--- src/rtl/dtack_delay_pkg.sv ---
// Shared definitions for the clocked DTACK delay block: FSM encoding,
// default synchroniser depth and the timeout counter width helper.
package dtack_delay_pkg;

    localparam logic [2:0] ST_IDLE   = 3'd0;
    localparam logic [2:0] ST_WAIT   = 3'd1;
    localparam logic [2:0] ST_COUNT  = 3'd2;
    localparam logic [2:0] ST_ASSERT = 3'd3;
    localparam logic [2:0] ST_ERROR  = 3'd4;

    localparam int DEF_SYNC_STAGES = 2;

    function automatic int clog2(input int value);
        int r;
        r = 0;
        for (int v = value - 1; v > 0; v = v >> 1) begin
            r = r + 1;
        end
        return r;
    endfunction

    // Timeout counter is never narrower than 8 bits.
    function automatic int tmo_width(input int timeout);
        int w;
        w = clog2(timeout + 1);
        return (w < 8) ? 8 : w;
    endfunction

endpackage

--- src/rtl/dtack_delay_chan.sv ---
// One AS/DTACK channel: input synchronisers, delay FSM and counters.
// Optional WAIT timeout with BERR is built when DTACK_TIMEOUT_EN is defined.
module dtack_delay_chan
    import dtack_delay_pkg::*;
#(
    parameter int CNT_W       = 4,
    parameter int SYNC_STAGES = DEF_SYNC_STAGES
`ifdef DTACK_TIMEOUT_EN
    ,
    parameter int TIMEOUT     = 255
`endif
) (
    input  logic             clk,
    input  logic             rst,
    input  logic             as_n,
    input  logic             dtack_n,
    input  logic [CNT_W-1:0] delay,
    input  logic             bypass,
    output logic             out_n,
    output logic             berr_n,
    output logic [2:0]       state_o
);

    logic [SYNC_STAGES-1:0] as_sync_q, as_sync_d;
    logic [SYNC_STAGES-1:0] dtack_sync_q, dtack_sync_d;
    logic                   as_s, dtack_s;
    logic [2:0]             state_q, state_d;
    logic [CNT_W-1:0]       cnt_q, cnt_d;
    logic                   out_q, out_d;

`ifdef DTACK_TIMEOUT_EN
    localparam int TMO_W = tmo_width(TIMEOUT);
    localparam logic [TMO_W-1:0] TMO_LAST = TMO_W'(TIMEOUT - 1);
    logic [TMO_W-1:0] tmo_q, tmo_d;
    logic             berr_q, berr_d;
`endif

    always_comb begin
        as_sync_d    = {as_sync_q[SYNC_STAGES-2:0], as_n};
        dtack_sync_d = {dtack_sync_q[SYNC_STAGES-2:0], dtack_n};
    end

    assign as_s    = as_sync_q[SYNC_STAGES-1];
    assign dtack_s = dtack_sync_q[SYNC_STAGES-1];

    always_comb begin
        state_d = state_q;
        cnt_d   = cnt_q;
`ifdef DTACK_TIMEOUT_EN
        tmo_d   = '0;
`endif
        if (bypass || as_s) begin
            state_d = ST_IDLE;
            cnt_d   = '0;
        end else begin
            case (state_q)
                // IDLE with DTACK already low behaves as WAIT in the same cycle.
                ST_IDLE, ST_WAIT: begin
                    if (!dtack_s) begin
                        if (delay == '0) begin
                            state_d = ST_ASSERT;
                            cnt_d   = '0;
                        end else begin
                            state_d = ST_COUNT;
                            cnt_d   = delay;
                        end
                    end else begin
                        state_d = ST_WAIT;
`ifdef DTACK_TIMEOUT_EN
                        if (state_q == ST_WAIT) begin
                            if (tmo_q == TMO_LAST) begin
                                state_d = ST_ERROR;
                            end else begin
                                tmo_d = tmo_q + 1'b1;
                            end
                        end
`endif
                    end
                end
                // DTACK is ignored here: the start was latched on WAIT exit.
                ST_COUNT: begin
                    if (cnt_q == CNT_W'(1)) begin
                        state_d = ST_ASSERT;
                        cnt_d   = '0;
                    end else begin
                        cnt_d = cnt_q - 1'b1;
                    end
                end
                ST_ASSERT, ST_ERROR: begin
                end
                default: begin
                    state_d = ST_IDLE;
                    cnt_d   = '0;
                end
            endcase
        end
        out_d = bypass ? (as_s | dtack_s) : (state_d != ST_ASSERT);
`ifdef DTACK_TIMEOUT_EN
        berr_d = bypass ? 1'b1 : (state_d != ST_ERROR);
`endif
    end

    always_ff @(posedge clk or posedge rst) begin
        if (rst) begin
            as_sync_q    <= '1;
            dtack_sync_q <= '1;
            state_q      <= ST_IDLE;
            cnt_q        <= '0;
            out_q        <= 1'b1;
        end else begin
            as_sync_q    <= as_sync_d;
            dtack_sync_q <= dtack_sync_d;
            state_q      <= state_d;
            cnt_q        <= cnt_d;
            out_q        <= out_d;
        end
    end

`ifdef DTACK_TIMEOUT_EN
    always_ff @(posedge clk or posedge rst) begin
        if (rst) begin
            tmo_q  <= '0;
            berr_q <= 1'b1;
        end else begin
            tmo_q  <= tmo_d;
            berr_q <= berr_d;
        end
    end

    assign berr_n = berr_q;
`else
    assign berr_n = 1'b1;
`endif

    assign out_n   = out_q;
    assign state_o = state_q;

endmodule

--- src/rtl/dtack_delay_sync.sv ---
// Multi-channel clocked DTACK delay: CHANNELS independent dtack_delay_chan copies.
// Define DTACK_TIMEOUT_EN to build the WAIT timeout / BERR path.
module dtack_delay_sync
    import dtack_delay_pkg::*;
#(
    parameter int CHANNELS    = 2,
    parameter int CNT_W       = 4,
    parameter int SYNC_STAGES = DEF_SYNC_STAGES,
    parameter int TIMEOUT     = 255
) (
    input  logic                      CLK,
    input  logic                      RESET,
    input  logic [CHANNELS-1:0]       AS,
    input  logic [CHANNELS-1:0]       DTACK,
    input  logic [CHANNELS*CNT_W-1:0] DELAY,
    input  logic [CHANNELS-1:0]       BYPASS,
    output logic [CHANNELS-1:0]       OUT,
    output logic [CHANNELS-1:0]       BUSY,
    output logic [CHANNELS-1:0]       BERR
);

    if (SYNC_STAGES < 2 || TIMEOUT < 1) begin : g_bad_param
        $error("dtack_delay_sync: SYNC_STAGES must be >= 2 and TIMEOUT >= 1");
    end

    for (genvar g = 0; g < CHANNELS; g++) begin : g_chan
        logic [2:0] chan_state;

        dtack_delay_chan #(
            .CNT_W       (CNT_W),
            .SYNC_STAGES (SYNC_STAGES)
`ifdef DTACK_TIMEOUT_EN
            ,
            .TIMEOUT     (TIMEOUT)
`endif
        ) u_chan (
            .clk     (CLK),
            .rst     (RESET),
            .as_n    (AS[g]),
            .dtack_n (DTACK[g]),
            .delay   (DELAY[g*CNT_W +: CNT_W]),
            .bypass  (BYPASS[g]),
            .out_n   (OUT[g]),
            .berr_n  (BERR[g]),
            .state_o (chan_state)
        );

        assign BUSY[g] = (chan_state != ST_IDLE);
    end

endmodule
--- config.mk ---
export PLATFORM = ihp-sg13g2
export DESIGN_NAME = dtack_delay_sync
export DESIGN_NICKNAME = d
export VERILOG_FILES = /design/src/rtl/dtack_delay_pkg.sv /design/src/rtl/dtack_delay_chan.sv /design/src/rtl/dtack_delay_sync.sv
export SDC_FILE = /design/constraint.sdc
export NUM_CORES = 1
export LEC_CHECK = 0
export BUFFER_PORTS_ARGS = -buffer_cell sg13g2_buf_2
export CAP_MARGIN = 30
export CORE_UTILIZATION = 45
export CTS_BUF_LIST = sg13g2_buf_16
export DETAILED_ROUTE_END_ITERATION = 6
export PLACE_DENSITY = 0.65
export REMOVE_ABC_BUFFERS = 1
export SLEW_MARGIN = 20
export SYNTH_ARGS = -nofsm -noshare
export SYNTH_HDL_FRONTEND = slang
export SYNTH_SLANG_ARGS = --single-unit
--- constraint.sdc ---
create_clock -name CLK -period 1.4 [get_ports CLK]
set_input_delay 0.28 -clock CLK [delete_from_list [all_inputs] [get_ports CLK]]
set_output_delay 0.28 -clock CLK [all_outputs]
set_load 0.05 [all_outputs]
==> run summary, run 1 <==
status = finished, final reports clean
sw frac = 15.7%
layout cell share with drive strength beyond 1 = 15.7%
drt wl/cell = 21.8 µm
post-CTS setup buffers = 0
top cell type's share of synthesized area = 49.1%
Final setup viols = 0
cts-stage hold buffer count = 0
Via-to-Cell Ratio = 6.20
GRT Total Usage = 4.75%
sequential fraction of the synthesis area = 49.1%
reg-to-reg slack, setup = 390 ps
PortBufs = 19
ANT nets after route = 0
Stages on worst setup path = 4
power density over the cells = 683 nW/µm²
Well Taps = 0
clock power share = 39.3%
synth unique cells = 27
Crit Path Category = reg2out
Comb pwr share = 7.0%
main area contributors after synthesis = dfrbpq_1, o21ai_1, a221oi_1
Layout Area Growth over Synthesis = 10.7%
Period Utilization, post-route = 75.0%
Metal2 Wirelength = 1.93 mm
Yosys top cell by area = dfrbpq_1
MaxCap Viol Count = 0
most frequent cell after synthesis = dfrbpq_1
first-pass GRT wire length = 6.03 mm
I/O pin cnt = 22
# DRC = 0
critical path's slowest cell = dfrbpq_1
die height = 108 µm
DR pass1 iterations = 4
minimum clock period = 1050 ps
worst relative slew slack = 88.9%
last element of the critical path = BUSY[1]
leakage power = 157 nW
commonest cells in the netlist = dfrbpq_1, inv_1, o21ai_1
f_max = 0.952 GHz
TNS Setup = 0 ps
wire length on Metal4 = 39 µm
Congestion Overflow GR = 0
footprint of the multi-input gates = 907 µm²
Metal3 Wirelength = 1.65 mm
max-fanout violation count = 0
filler cell count = 281
reg2reg start = g_chan[1].u_chan.state_o[2]$_DFF_PP0_
antenna diode count = 0
FP Rows = 18
syn_area_per_cell = 16.9 µm²
sequential fraction of design power = 53.7%
Worst EP arrival = 770 ps
R2R Path End = g_chan[1].u_chan.cnt_q[1]$_DFFE_PP0P_
cts bufs inserted = 5
Clock Skews = 2.82 ps
total wire length = 3.62 mm
Synth Cell Area = 2400 µm²
CP endpoint kind = primary output
Sink Count = 24
Slew @ Worst Pin = 278 ps
Largest delay share family, worst path = buffers and inverters
Die X = 108 µm
die area = 11,700 µm²
HP Class = reg2reg
Initial DRC Count = 34
Int Power = 1.53 mW
RSZ-0062 raised after global routing = false
#FFs+latches synth = 24
PostCTS Resize Cnt = 0
prevailing post-synth register cell = dfrbpq_1
VDD IR max = 4.27 mV
Synth warnings = 1
largest net degree at the start of global routing = 9
Longest Clk Path Bufs = 2
Worst path max stage delay = 220 ps
htree depth = 2
Worst Path Required = 1120 ps
worst-path cell chain = buf_1, inv_1, nand2_1, buf_2
final hold violation count = 0
CP Launch Point = g_chan[1].u_chan.state_o[2]$_DFF_PP0_
Max Slew Vio Count = 0
type of origin of the critical path = flop
sw power = 285 µW
pre-CTS setup slack = 398 ps
FF+latch area = 1180 µm²
initial antenna violation count = 0
initial core utilization = 48.6%
nets = 184
core area = 4930 µm²
final HPWL from detailed placement = 2.88 mm
Final WS setup = 350 ps
clock input transition at the sequential cells of the worst setup and hold paths = 20 ps
Syn Inst Count = 142
vias in the first global route = 1,086
GPL Wtd Cong = 0.493
Worst-Skew Late Latency = 130 ps
R2R depth = 5
via count = 1,029
CTS tree = done
buffers and inverters on the worst path = 3
Root Buffer = buf_16
crit path max fanout = 5
-- state kept, by name, summed over array words and instances (netlist names) --
| signal | count |
|---|---|
| g_chan.u_chan.cnt_q | 8 |
| g_chan.u_chan.state_o | 6 |
| g_chan.u_chan.as_sync_q | 4 |
| g_chan.u_chan.dtack_sync_q | 4 |
| g_chan.u_chan.out_n | 2 |
-- power groups by stage --
stage	Combinational, mW	Sequential [mW]	Clock (mW)
2_1_floorplan	0.0827	0.976	0
3_3_place_gp	0.125	0.977	0
3_5_place_dp	0.126	0.978	0
4_1_cts	0.127	0.972	0.729
5_1_grt	0.140	0.975	0.755
6_report	0.127	0.972	0.713
-- routing by layer --
| metal | up-vias | part of all wire, % | GRT usage [%] |
|---|---|---|---|
| Metal4 | 0 | 1.1 | 0 |
| Metal5 | - | 0 | 0 |
| Metal2 | 458 | 53 | 11.3 |
| Metal1 | 557 | - | - |
| Metal3 | 14 | 46 | 8.08 |
-- final cells by class --
type	count	share of cell area (%)
clock buffers	5	8.56
repair buffers	29	9.24
multi-input cells	91	34.2
flip-flops and latches	24	44.4
inverters	15	3.08
tie cells	2	0.548
-- kinds of logic (layout without fill, tap and decap cells) --
| logic type | Yosys count | after routing | share of synthesized area (%) |
|---|---|---|---|
| buffers and inverters | 26 | 49 | 12.7 |
| AO/OA/AOI/OAI | 32 | 32 | 14.2 |
| multiplexers | 2 | 2 | 1.52 |
| other | 1 | 2 | 0.303 |
| flip-flops | 24 | 24 | 49.1 |
| XOR/XNOR | 2 | 2 | 1.21 |
| AND/OR/NAND/NOR | 55 | 55 | 21.0 |
-- cell usage in the layout (no fill, tap or decap) --
| cell type | synthesis | final |
|---|---|---|
| dfrbpq_1 | 24 | 24 |
| buf_2 | 1 | 19 |
| inv_1 | 15 | 15 |
| o21ai_1 | 14 | 14 |
| nor2_1 | 11 | 11 |
| buf_1 | 4 | 10 |
| nor3_1 | 8 | 8 |
| nand2b_1 | 8 | 8 |
| a221oi_1 | 7 | 7 |
| nand3_1 | 7 | 7 |
| a21oi_1 | 6 | 6 |
| nor4_1 | 5 | 5 |
| buf_16 | 2 | 5 |
| nor2b_1 | 4 | 4 |
| a22oi_1 | 4 | 4 |
| and2_1 | 3 | 3 |
| nand2_1 | 3 | 3 |
| mux2_1 | 2 | 2 |
| and4_1 | 2 | 2 |
| xnor2_1 | 2 | 2 |
| tiehi | 1 | 2 |
| nor2b_2 | 1 | 1 |
| nor2_2 | 1 | 1 |
| or2_1 | 1 | 1 |
| nand3b_1 | 1 | 1 |
| a21o_1 | 1 | 1 |
-- worst min-delay path by stage --
stage,from,cells past startpoint,end,slack (ps)
after floorplan,g_chan[0].u_chan.as_sync_q[0]$_DFF_PP1_,0,g_chan[0].u_chan.as_sync_q[1]$_DFF_PP1_,180
after global placement,g_chan[0].u_chan.dtack_sync_q[0]$_DFF_PP1_,0,g_chan[0].u_chan.dtack_sync_q[1]$_DFF_PP1_,180
after detailed placement,g_chan[1].u_chan.dtack_sync_q[0]$_DFF_PP1_,0,g_chan[1].u_chan.dtack_sync_q[1]$_DFF_PP1_,190
after CTS,g_chan[0].u_chan.dtack_sync_q[0]$_DFF_PP1_,0,g_chan[0].u_chan.dtack_sync_q[1]$_DFF_PP1_,190
after global routing,g_chan[0].u_chan.dtack_sync_q[0]$_DFF_PP1_,0,g_chan[0].u_chan.dtack_sync_q[1]$_DFF_PP1_,190
final,g_chan[0].u_chan.dtack_sync_q[0]$_DFF_PP1_,0,g_chan[0].u_chan.dtack_sync_q[1]$_DFF_PP1_,190
-- through the flow --
step,hold WS (ps),std cells,cell area [µm²],utilization [%],total power [mW]
floorplan,184,132,2180,-,1.06
global placement,184,161,2420,49.2,1.10
detailed placement,185,161,2420,49.2,1.10
CTS,186,166,2650,53.8,1.83
global route,191,166,2650,53.8,1.87
finish,189,166,2650,53.8,1.81
Power figures use the tool's default switching activity.
==> run 2, diff against run 1 <==
- ABC_AREA: not set -> 1
- PLACE_DENSITY: 0.65 -> 0.68
- clock period: 1.4 -> 0.9 ns (I/O delays scaled with it)
==> run 2 against run 1 <==
Compared with the run above: wire length is 5.4% lower; clock skew fell by 2.1 ps; clock power increased by 54%; die area decreased by 5.1%; core utilization grew 3.6 points; critical path type is now reg2reg; highest routed layer unchanged.
==> run summary, run 2 <==
status = finished, final reports clean (unchanged)
pre-CTS setup slack = 20.5 ps (was 398 ps)
clock power share = 39.2% (was 39.3%)
Most flops, register = g_chan.u_chan.cnt_q (unchanged)
nets = 204 (was 184)
sequential fraction of design power = 53.8% (was 53.7%)
Root Buffer = buf_16 (unchanged)
vias in the first global route = 1,022 (was 1,086)
Sink Count = 24 (unchanged)
I/O pin cnt = 22 (unchanged)
CP endpoint kind = flop (was primary output)
Metal2 Wirelength = 1.93 mm (about the same)
Well Taps = 0 (unchanged)
Final WS setup = 64.3 ps (was 350 ps)
reg2reg start = g_chan[0].u_chan.state_o[1]$_DFF_PP0_ (was g_chan[1].u_chan.state_o[2]$_DFF_PP0_)
drt wl/cell = 18.4 µm (was 21.8 µm)
type of origin of the critical path = flop (unchanged)
Largest delay share family, worst path = simple AND/OR/NAND/NOR gates (was buffers and inverters)
top cell type's share of synthesized area = 53.1% (was 49.1%)
CP dominant cell by count = nand2_1
Initial DRC Count = 41 (was 34)
buffers and inverters on the worst path = 1 (was 3)
reg-to-reg slack, setup = 60 ps (was 390 ps)
sequential fraction of the synthesis area = 53.1% (was 49.1%)
Congestion Overflow GR = 0 (unchanged)
HP Class = in2reg (was reg2reg)
worst relative slew slack = 93.6% (was 88.9%)
FP Rows = 18 (unchanged)
antenna diode count = 0 (unchanged)
cts bufs inserted = 5 (unchanged)
layout cell share with drive strength beyond 1 = 26.3% (was 15.7%)
GPL Wtd Cong = 0.496 (was 0.493)
htree depth = 2 (unchanged)
Worst-Skew Late Latency = 130 ps (about the same)
R2R Path End = g_chan[0].u_chan.cnt_q[1]$_DFFE_PP0P_ (was g_chan[1].u_chan.cnt_q[1]$_DFFE_PP0P_)
initial antenna violation count = 0 (unchanged)
worst-path cell chain = nor2_2, nand2_1, nand3_1, buf_2, nand2_1, o21ai_1 (was buf_1, inv_1, nand2_1, buf_2)
Worst EP arrival = 840 ps (was 770 ps)
commonest cells after routing, fill and taps aside = nand2_1, nand3_1, buf_2 (was dfrbpq_1, buf_2, inv_1)
DR pass1 iterations = 4 (unchanged)
leakage power = 145 nW (was 157 nW)
prevailing post-synth register cell = dfrbpq_1 (unchanged)
total wire length = 3.42 mm (was 3.62 mm)
die height = 105 µm (was 108 µm)
wire length on Metal4 = 57 µm (was 39 µm)
max-fanout violation count = 0 (unchanged)
commonest cells in the netlist = nand2_1, dfrbpq_1, nand3_1 (was dfrbpq_1, inv_1, o21ai_1)
Metal3 Wirelength = 1.43 mm (was 1.65 mm)
largest net degree at the start of global routing = 9 (unchanged)
core area = 4740 µm² (was 4930 µm²)
CTS tree = done (unchanged)
Layout Area Growth over Synthesis = 22.6% (was 10.7%)
sw frac = 15.3% (was 15.7%)
critical path's slowest cell = dfrbpq_2 (was dfrbpq_1)
crit path max fanout = 5 (unchanged)
cts-stage hold buffer count = 0 (unchanged)
R2R depth = 6 (was 5)
Via-to-Cell Ratio = 5.36 (was 6.20)
sw power = 430 µW (was 285 µW)
area of placed instances = 2410 µm² (was 2420 µm²)
hold path depth = 2 (was 0)
Final Instance Area = 2720 µm² (was 2650 µm²)
clock input transition at the sequential cells of the worst setup and hold paths = 20 ps (about the same)
Largest register FFs = 8 (unchanged)
Max Slew Vio Count = 0 (unchanged)
power density over the cells = 1030 nW/µm² (was 683 nW/µm²)
Worst path max stage delay = 210 ps (was 220 ps)
final HPWL from detailed placement = 2.64 mm (was 2.88 mm)
GRT Total Usage = 4.57% (was 4.75%)
hold worst-path end = g_chan[1].u_chan.dtack_sync_q[0]$_DFF_PP1_ (was g_chan[0].u_chan.dtack_sync_q[1]$_DFF_PP1_)
Slew @ Worst Pin = 161 ps (was 278 ps)
first-pass GRT wire length = 5.49 mm (was 6.03 mm)
synth unique cells = 19 (was 27)
via count = 997 (was 1,029)
Clock Skews = 0.732 ps (was 2.82 ps)
Synth Cell Area = 2220 µm² (was 2400 µm²)
Comb pwr share = 7.0% (about the same)
Min-Delay Startpoint = DTACK[1] (was g_chan[0].u_chan.dtack_sync_q[0]$_DFF_PP1_)
Period Utilization, post-route = 92.9%
Final setup viols = 0 (unchanged)
ANT nets after route = 0 (unchanged)
minimum clock period = 836 ps
main area contributors after synthesis = dfrbpq_1, nand2_1, nand3_1 (was dfrbpq_1, o21ai_1, a221oi_1)
Syn Inst Count = 154 (was 142)
f_max = 1.20 GHz
MaxCap Viol Count = 0 (unchanged)
final hold violation count = 0 (unchanged)
Die X = 105 µm (was 108 µm)
most frequent cell after synthesis = nand2_1 (was dfrbpq_1)
commonest non-fill, non-tap cell in the layout = nand2_1 (was dfrbpq_1)
Synth warnings = 1 (unchanged)
Yosys top cell by area = dfrbpq_1 (unchanged)
#FFs+latches synth = 24 (unchanged)
syn_area_per_cell = 14.4 µm² (was 16.9 µm²)
Int Power = 2.37 mW (was 1.53 mW)
initial core utilization = 46.8% (was 48.6%)
Longest Clk Path Bufs = 2 (unchanged)
die area = 11,100 µm² (was 11,700 µm²)
Crit Path Category = reg2reg (was reg2out)
VDD IR max = 9.88 mV (was 4.27 mV)
# DRC = 0 (unchanged)
Worst Path Required = 900 ps (was 1120 ps)
PortBufs = 19 (unchanged)
## run 2: cell types whose count changed after synthesis, sizes merged, moves of 6 or more
cell    previous run  this run
nand2              3        38
nand3              7        23
inv               15        23
nor2              12        20
a221oi             7         0
buf               11         4
o21ai             14         7
a21oi              6         0
nand2b             8         2
## run 2: logic make-up after synthesis
kind of cell	share of synthesized area, %
other	0.328
AOI/OAI and AO/OA	3.36
xor gates and xnor gates	2.62
and+or+nand+nor	33.3
buffers and inverters	7.37
DFF	53.1
## run 2: how the worst max path moves through the flow
stage | startpoint | endpoint | slack (ps) | cells past startpoint
final | g_chan[0].u_chan.state_o[1]$_DFF_PP0_ | g_chan[0].u_chan.cnt_q[1]$_DFFE_PP0P_ | 60 | 6
after global routing | g_chan[0].u_chan.state_o[1]$_DFF_PP0_ | g_chan[0].u_chan.cnt_q[1]$_DFFE_PP0P_ | -30 | 6
after CTS | g_chan[1].u_chan.state_o[2]$_DFF_PP0_ | BUSY[1] | -7 | 3
after detailed placement | g_chan[0].u_chan.state_o[2]$_DFF_PP0_ | g_chan[0].u_chan.cnt_q[0]$_DFFE_PP0P_ | 20 | 6
after global placement | g_chan[0].u_chan.state_o[1]$_DFF_PP0_ | g_chan[0].u_chan.cnt_q[0]$_DFFE_PP0P_ | 40 | 6
after floorplan | g_chan[1].u_chan.state_o[1]$_DFF_PP0_ | BUSY[1] | 60 | 2
## run 2: what timing repair did
action	CTS	global route
endpoints found under the hold margin	0	0
resized for setup	3	9
setup buffers	0	6
endpoints found under the setup margin	2	11
cloned	0	0
pin swaps	1	4
## run 2: area by class of cell
cell class / instances / area [µm²]
fill: 258 / 2020
tie: 2 / 14.5
sequential: 24 / 1180
timing repair buffer: 30 / 259
inverter: 23 / 136
multi-input combinational: 102 / 894
clock buffer: 5 / 227
## run 2: routing by layer
layer / up-vias / track usage (%) / part of all wire (%)
Metal1: 557 / - / -
Metal2: 430 / 11.4 / 56
Metal3: 10 / 7.35 / 42
Metal4: 0 / 0 / 1.7
Metal5: - / 0 / 0
## run 2: power by group through the flow
stage / sequential, mW / clock, mW / combinational, mW
final: 1.51 / 1.10 / 0.197
after global routing: 1.51 / 1.15 / 0.220
after CTS: 1.50 / 1.12 / 0.190
after detailed placement: 1.51 / 0 / 0.189
after global placement: 1.51 / 0 / 0.184
after floorplan: 1.51 / 0 / 0.128
## run 2: stage by stage
step | power [mW] | std cells | hold slack (ps) | utilization [%] | TNS (ps)
after CTS | 2.81 | 180 | 147 | 55.8 | -7.25
final | 2.80 | 186 | 154 | 57.4 | 0
after global routing | 2.88 | 186 | 150 | 57.4 | -42.2
after floorplan | 1.63 | 151 | 184 | - | 0
after global placement | 1.70 | 175 | 185 | 50.8 | 0
after detailed placement | 1.70 | 175 | 186 | 50.8 | 0
==> run 3, diff against run 2 <==
- PLACE_DENSITY: 0.68 -> 0.67
- SYNTH_HIERARCHICAL: not set -> 1
==> run 3 against run 2 <==
Compared with the run above: register-to-register slack better by 20 ps; non-clock buffer count decreased by 7; final area up 2.1%; area after synthesis up 4.3%; wire length up 4.9%; fmax rose by 2.2%; global-route usage increased by 0.27 points; clock power is essentially flat; critical path type unchanged; critical endpoint is now g_chan[0].u_chan/cnt_q[0]$_DFFE_PP0P_; largest power group unchanged.
==> run summary, run 3 <==
VDD IR max = 16.0 mV (was 9.88 mV)
status = finished, final reports clean (unchanged)
DR pass1 iterations = 4 (unchanged)
Syn Inst Count = 156 (was 154)
Sink Count = 24 (unchanged)
FP Rows = 18 (unchanged)
Worst-Skew Late Latency = 130 ps (about the same)
Well Taps = 0 (unchanged)
Longest Clk Path Bufs = 2 (unchanged)
sw power = 446 µW (was 430 µW)
FF+latch area = 1180 µm² (about the same)
syn_area_per_cell = 14.8 µm² (was 14.4 µm²)
commonest cells after routing, fill and taps aside = nand2_1, inv_1, nand3_1, dfrbpq_1, buf_2 (was nand2_1, nand3_1, buf_2)
Congestion Overflow GR = 0 (unchanged)
top cell type's share of synthesized area = 50.9% (was 53.1%)
antenna diode count = 0 (unchanged)
sequential fraction of the synthesis area = 50.9% (was 53.1%)
GPL Wtd Cong = 0.484 (was 0.496)
Synth warnings = 5 (was 1)
HP Class = in2reg (unchanged)
vias in the first global route = 1,051 (was 1,022)
Via-to-Cell Ratio = 5.53 (was 5.36)
ANT nets after route = 0 (unchanged)
GRT Total Usage = 4.83% (was 4.57%)
initial core utilization = 47.8% (was 46.8%)
leakage power = 146 nW (was 145 nW)
Int Power = 2.38 mW (was 2.37 mW)
htree depth = 2 (unchanged)
nets = 200 (was 204)
first-pass GRT wire length = 5.97 mm (was 5.49 mm)
Clock Skews = 2.03 ps (was 0.732 ps)
sequential fraction of design power = 53.4% (was 53.8%)
core area = 4830 µm² (was 4740 µm²)
PortBufs = 19 (unchanged)
Root Buffer = buf_16 (unchanged)
final hold violation count = 0 (unchanged)
MaxCap Viol Count = 0 (unchanged)
Crit Path Category = reg2reg (unchanged)
TNS Setup = 0 ps (unchanged)
Most flops, register = g_chan.u_chan/cnt_q (was g_chan.u_chan.cnt_q)
Initial DRC Count = 47 (was 41)
Largest register FFs = 8 (unchanged)
crit path max fanout = 7 (was 5)
cts bufs inserted = 5 (unchanged)
final HPWL from detailed placement = 2.83 mm (was 2.64 mm)
clock input transition at the sequential cells of the worst setup and hold paths = 20 ps (about the same)
Metal3 Wirelength = 1.55 mm (was 1.43 mm)
# DRC = 0 (unchanged)
CTS tree = done (unchanged)
#FFs+latches synth = 24 (unchanged)
commonest cells in the netlist = nand2_1, dfrbpq_1, inv_1 (was nand2_1, dfrbpq_1, nand3_1)
power density over the cells = 1020 nW/µm² (was 1030 nW/µm²)
Metal2 Wirelength = 1.97 mm (was 1.93 mm)
via count = 1,007 (was 997)
I/O pin cnt = 22 (unchanged)
drt wl/cell = 19.7 µm (was 18.4 µm)
Synth Cell Area = 2310 µm² (was 2220 µm²)
wire length on Metal4 = 65 µm (was 57 µm)
sw frac = 15.8% (was 15.3%)
layout cell share with drive strength beyond 1 = 27.5% (was 26.3%)
total wire length = 3.59 mm (was 3.42 mm)
die height = 107 µm (was 105 µm)
cts-stage hold buffer count = 0 (unchanged)
synth unique cells = 21 (was 19)
die area = 11,400 µm² (was 11,100 µm²)
Max Slew Vio Count = 0 (unchanged)
worst relative slew slack = 92.0% (was 93.6%)
RSZ-0062 raised after global routing = false
minimum clock period = 818 ps (was 836 ps)
prevailing post-synth register cell = dfrbpq_1 (unchanged)
Layout Area Growth over Synthesis = 19.9% (was 22.6%)
max-fanout violation count = 0 (unchanged)
largest net degree at the start of global routing = 9 (unchanged)
Slew @ Worst Pin = 199 ps (was 161 ps)
main area contributors after synthesis = dfrbpq_1, nand2_1, nand3_1 (unchanged)
Worst EP arrival = 830 ps (was 840 ps)
clock power share = 39.2% (about the same)
type of origin of the critical path = flop (unchanged)
footprint of the multi-input gates = 965 µm² (was 894 µm²)
Die X = 107 µm (was 105 µm)
Comb pwr share = 7.4% (was 7.0%)
f_max = 1.22 GHz (was 1.20 GHz)
CP endpoint kind = flop (unchanged)
Period Utilization, post-route = 90.9% (was 92.9%)
Worst Path Required = 910 ps (was 900 ps)
Final setup viols = 0 (unchanged)
initial antenna violation count = 0 (unchanged)
filler cell count = 269 (was 258)
Yosys top cell by area = dfrbpq_1 (unchanged)
commonest non-fill, non-tap cell in the layout = nand2_1 (unchanged)
most frequent cell after synthesis = nand2_1 (unchanged)
Util after Layout = 57.4% (about the same)
post-CTS setup buffers = 0 (unchanged)
-- run 3: area by class of cell --
cell class / instances / share of cell area, %
Timing Repair Buffer: 23 / 8.44
Inverter: 26 / 5.37
Tie cell: 2 / 0.524
Multi-Input combinational cell: 102 / 34.8
Clock buffer: 5 / 8.18
Sequential cell: 24 / 42.7
-- run 3: power by group through the flow --
stage               sequential [mW]  clock (mW)  combinational [mW]
floorplan                      1.51           0               0.138
global placement               1.52           0               0.202
detailed placement             1.52           0               0.207
CTS                            1.51        1.13               0.209
global route                   1.51        1.17               0.232
finish                         1.51        1.11               0.209
-- run 3: what timing repair did --
action                     4_1_cts  5_1_grt
setup endpoints to repair        0       12
hold endpoints to repair         0        0
resized for setup                0        6
-- run 3: cell families after synthesis --
| group | after synthesis | synth area share (%) |
|---|---|---|
| AND/OR/NAND/NOR | 90 | 35.5 |
| buffers and inverters | 28 | 7.06 |
| flip-flops | 24 | 50.9 |
| AO/OA/AOI/OAI | 8 | 3.45 |
| XOR/XNOR | 4 | 2.51 |
| other | 2 | 0.628 |
-- run 3: per-layer routing --
metal / vias to the layer above / track usage [%] / share of wire (%)
Metal5: - / 0 / 0
Metal1: 558 / - / -
Metal2: 430 / 12.2 / 55
Metal4: 0 / 0 / 1.8
Metal3: 19 / 7.68 / 43
-- run 3: through the flow --
step / instances / setup WS [ps] / hold slack (ps) / power (mW) / area (µm²)
finish: 182 / 81.9 / 155 / 2.83 / 2770
global placement: 177 / 17.5 / 185 / 1.72 / 2530
global route: 182 / 8.93 / 152 / 2.91 / 2770
CTS: 182 / 5.59 / 149 / 2.85 / 2760
floorplan: 154 / 129 / 184 / 1.65 / 2300
detailed placement: 177 / 16.5 / 184 / 1.73 / 2530
-- run 3: critical path, stage by stage, from the launching register on --
cell      delay [ps]
dfrbpq_2         210
inv_1             70
nand3_1           60
o21ai_1           70
nor3_2           140
nand2b_1         100
nand2_1           50
-- run 3: path summary, 6_finish.rpt --
check	start	end	slack [ps]	depth (start not counted)
worst max-delay path	g_chan[0].u_chan/state_o[2]$_DFF_PP0_	g_chan[0].u_chan/cnt_q[0]$_DFFE_PP0P_	80	6
worst min-delay path	DTACK[1]	g_chan[1].u_chan/dtack_sync_q[0]$_DFF_PP1_	150	2
worst max register to register	g_chan[0].u_chan/state_o[2]$_DFF_PP0_	g_chan[0].u_chan/cnt_q[0]$_DFFE_PP0P_	80	6
worst min register to register	g_chan[1].u_chan/as_sync_q[0]$_DFF_PP1_	g_chan[1].u_chan/as_sync_q[1]$_DFF_PP1_	190	0
max in group asynchronous	RESET	g_chan[1].u_chan/out_n$_DFF_PP1_	390	3
min in group asynchronous	RESET	g_chan[0].u_chan/dtack_sync_q[0]$_DFF_PP1_	360	2
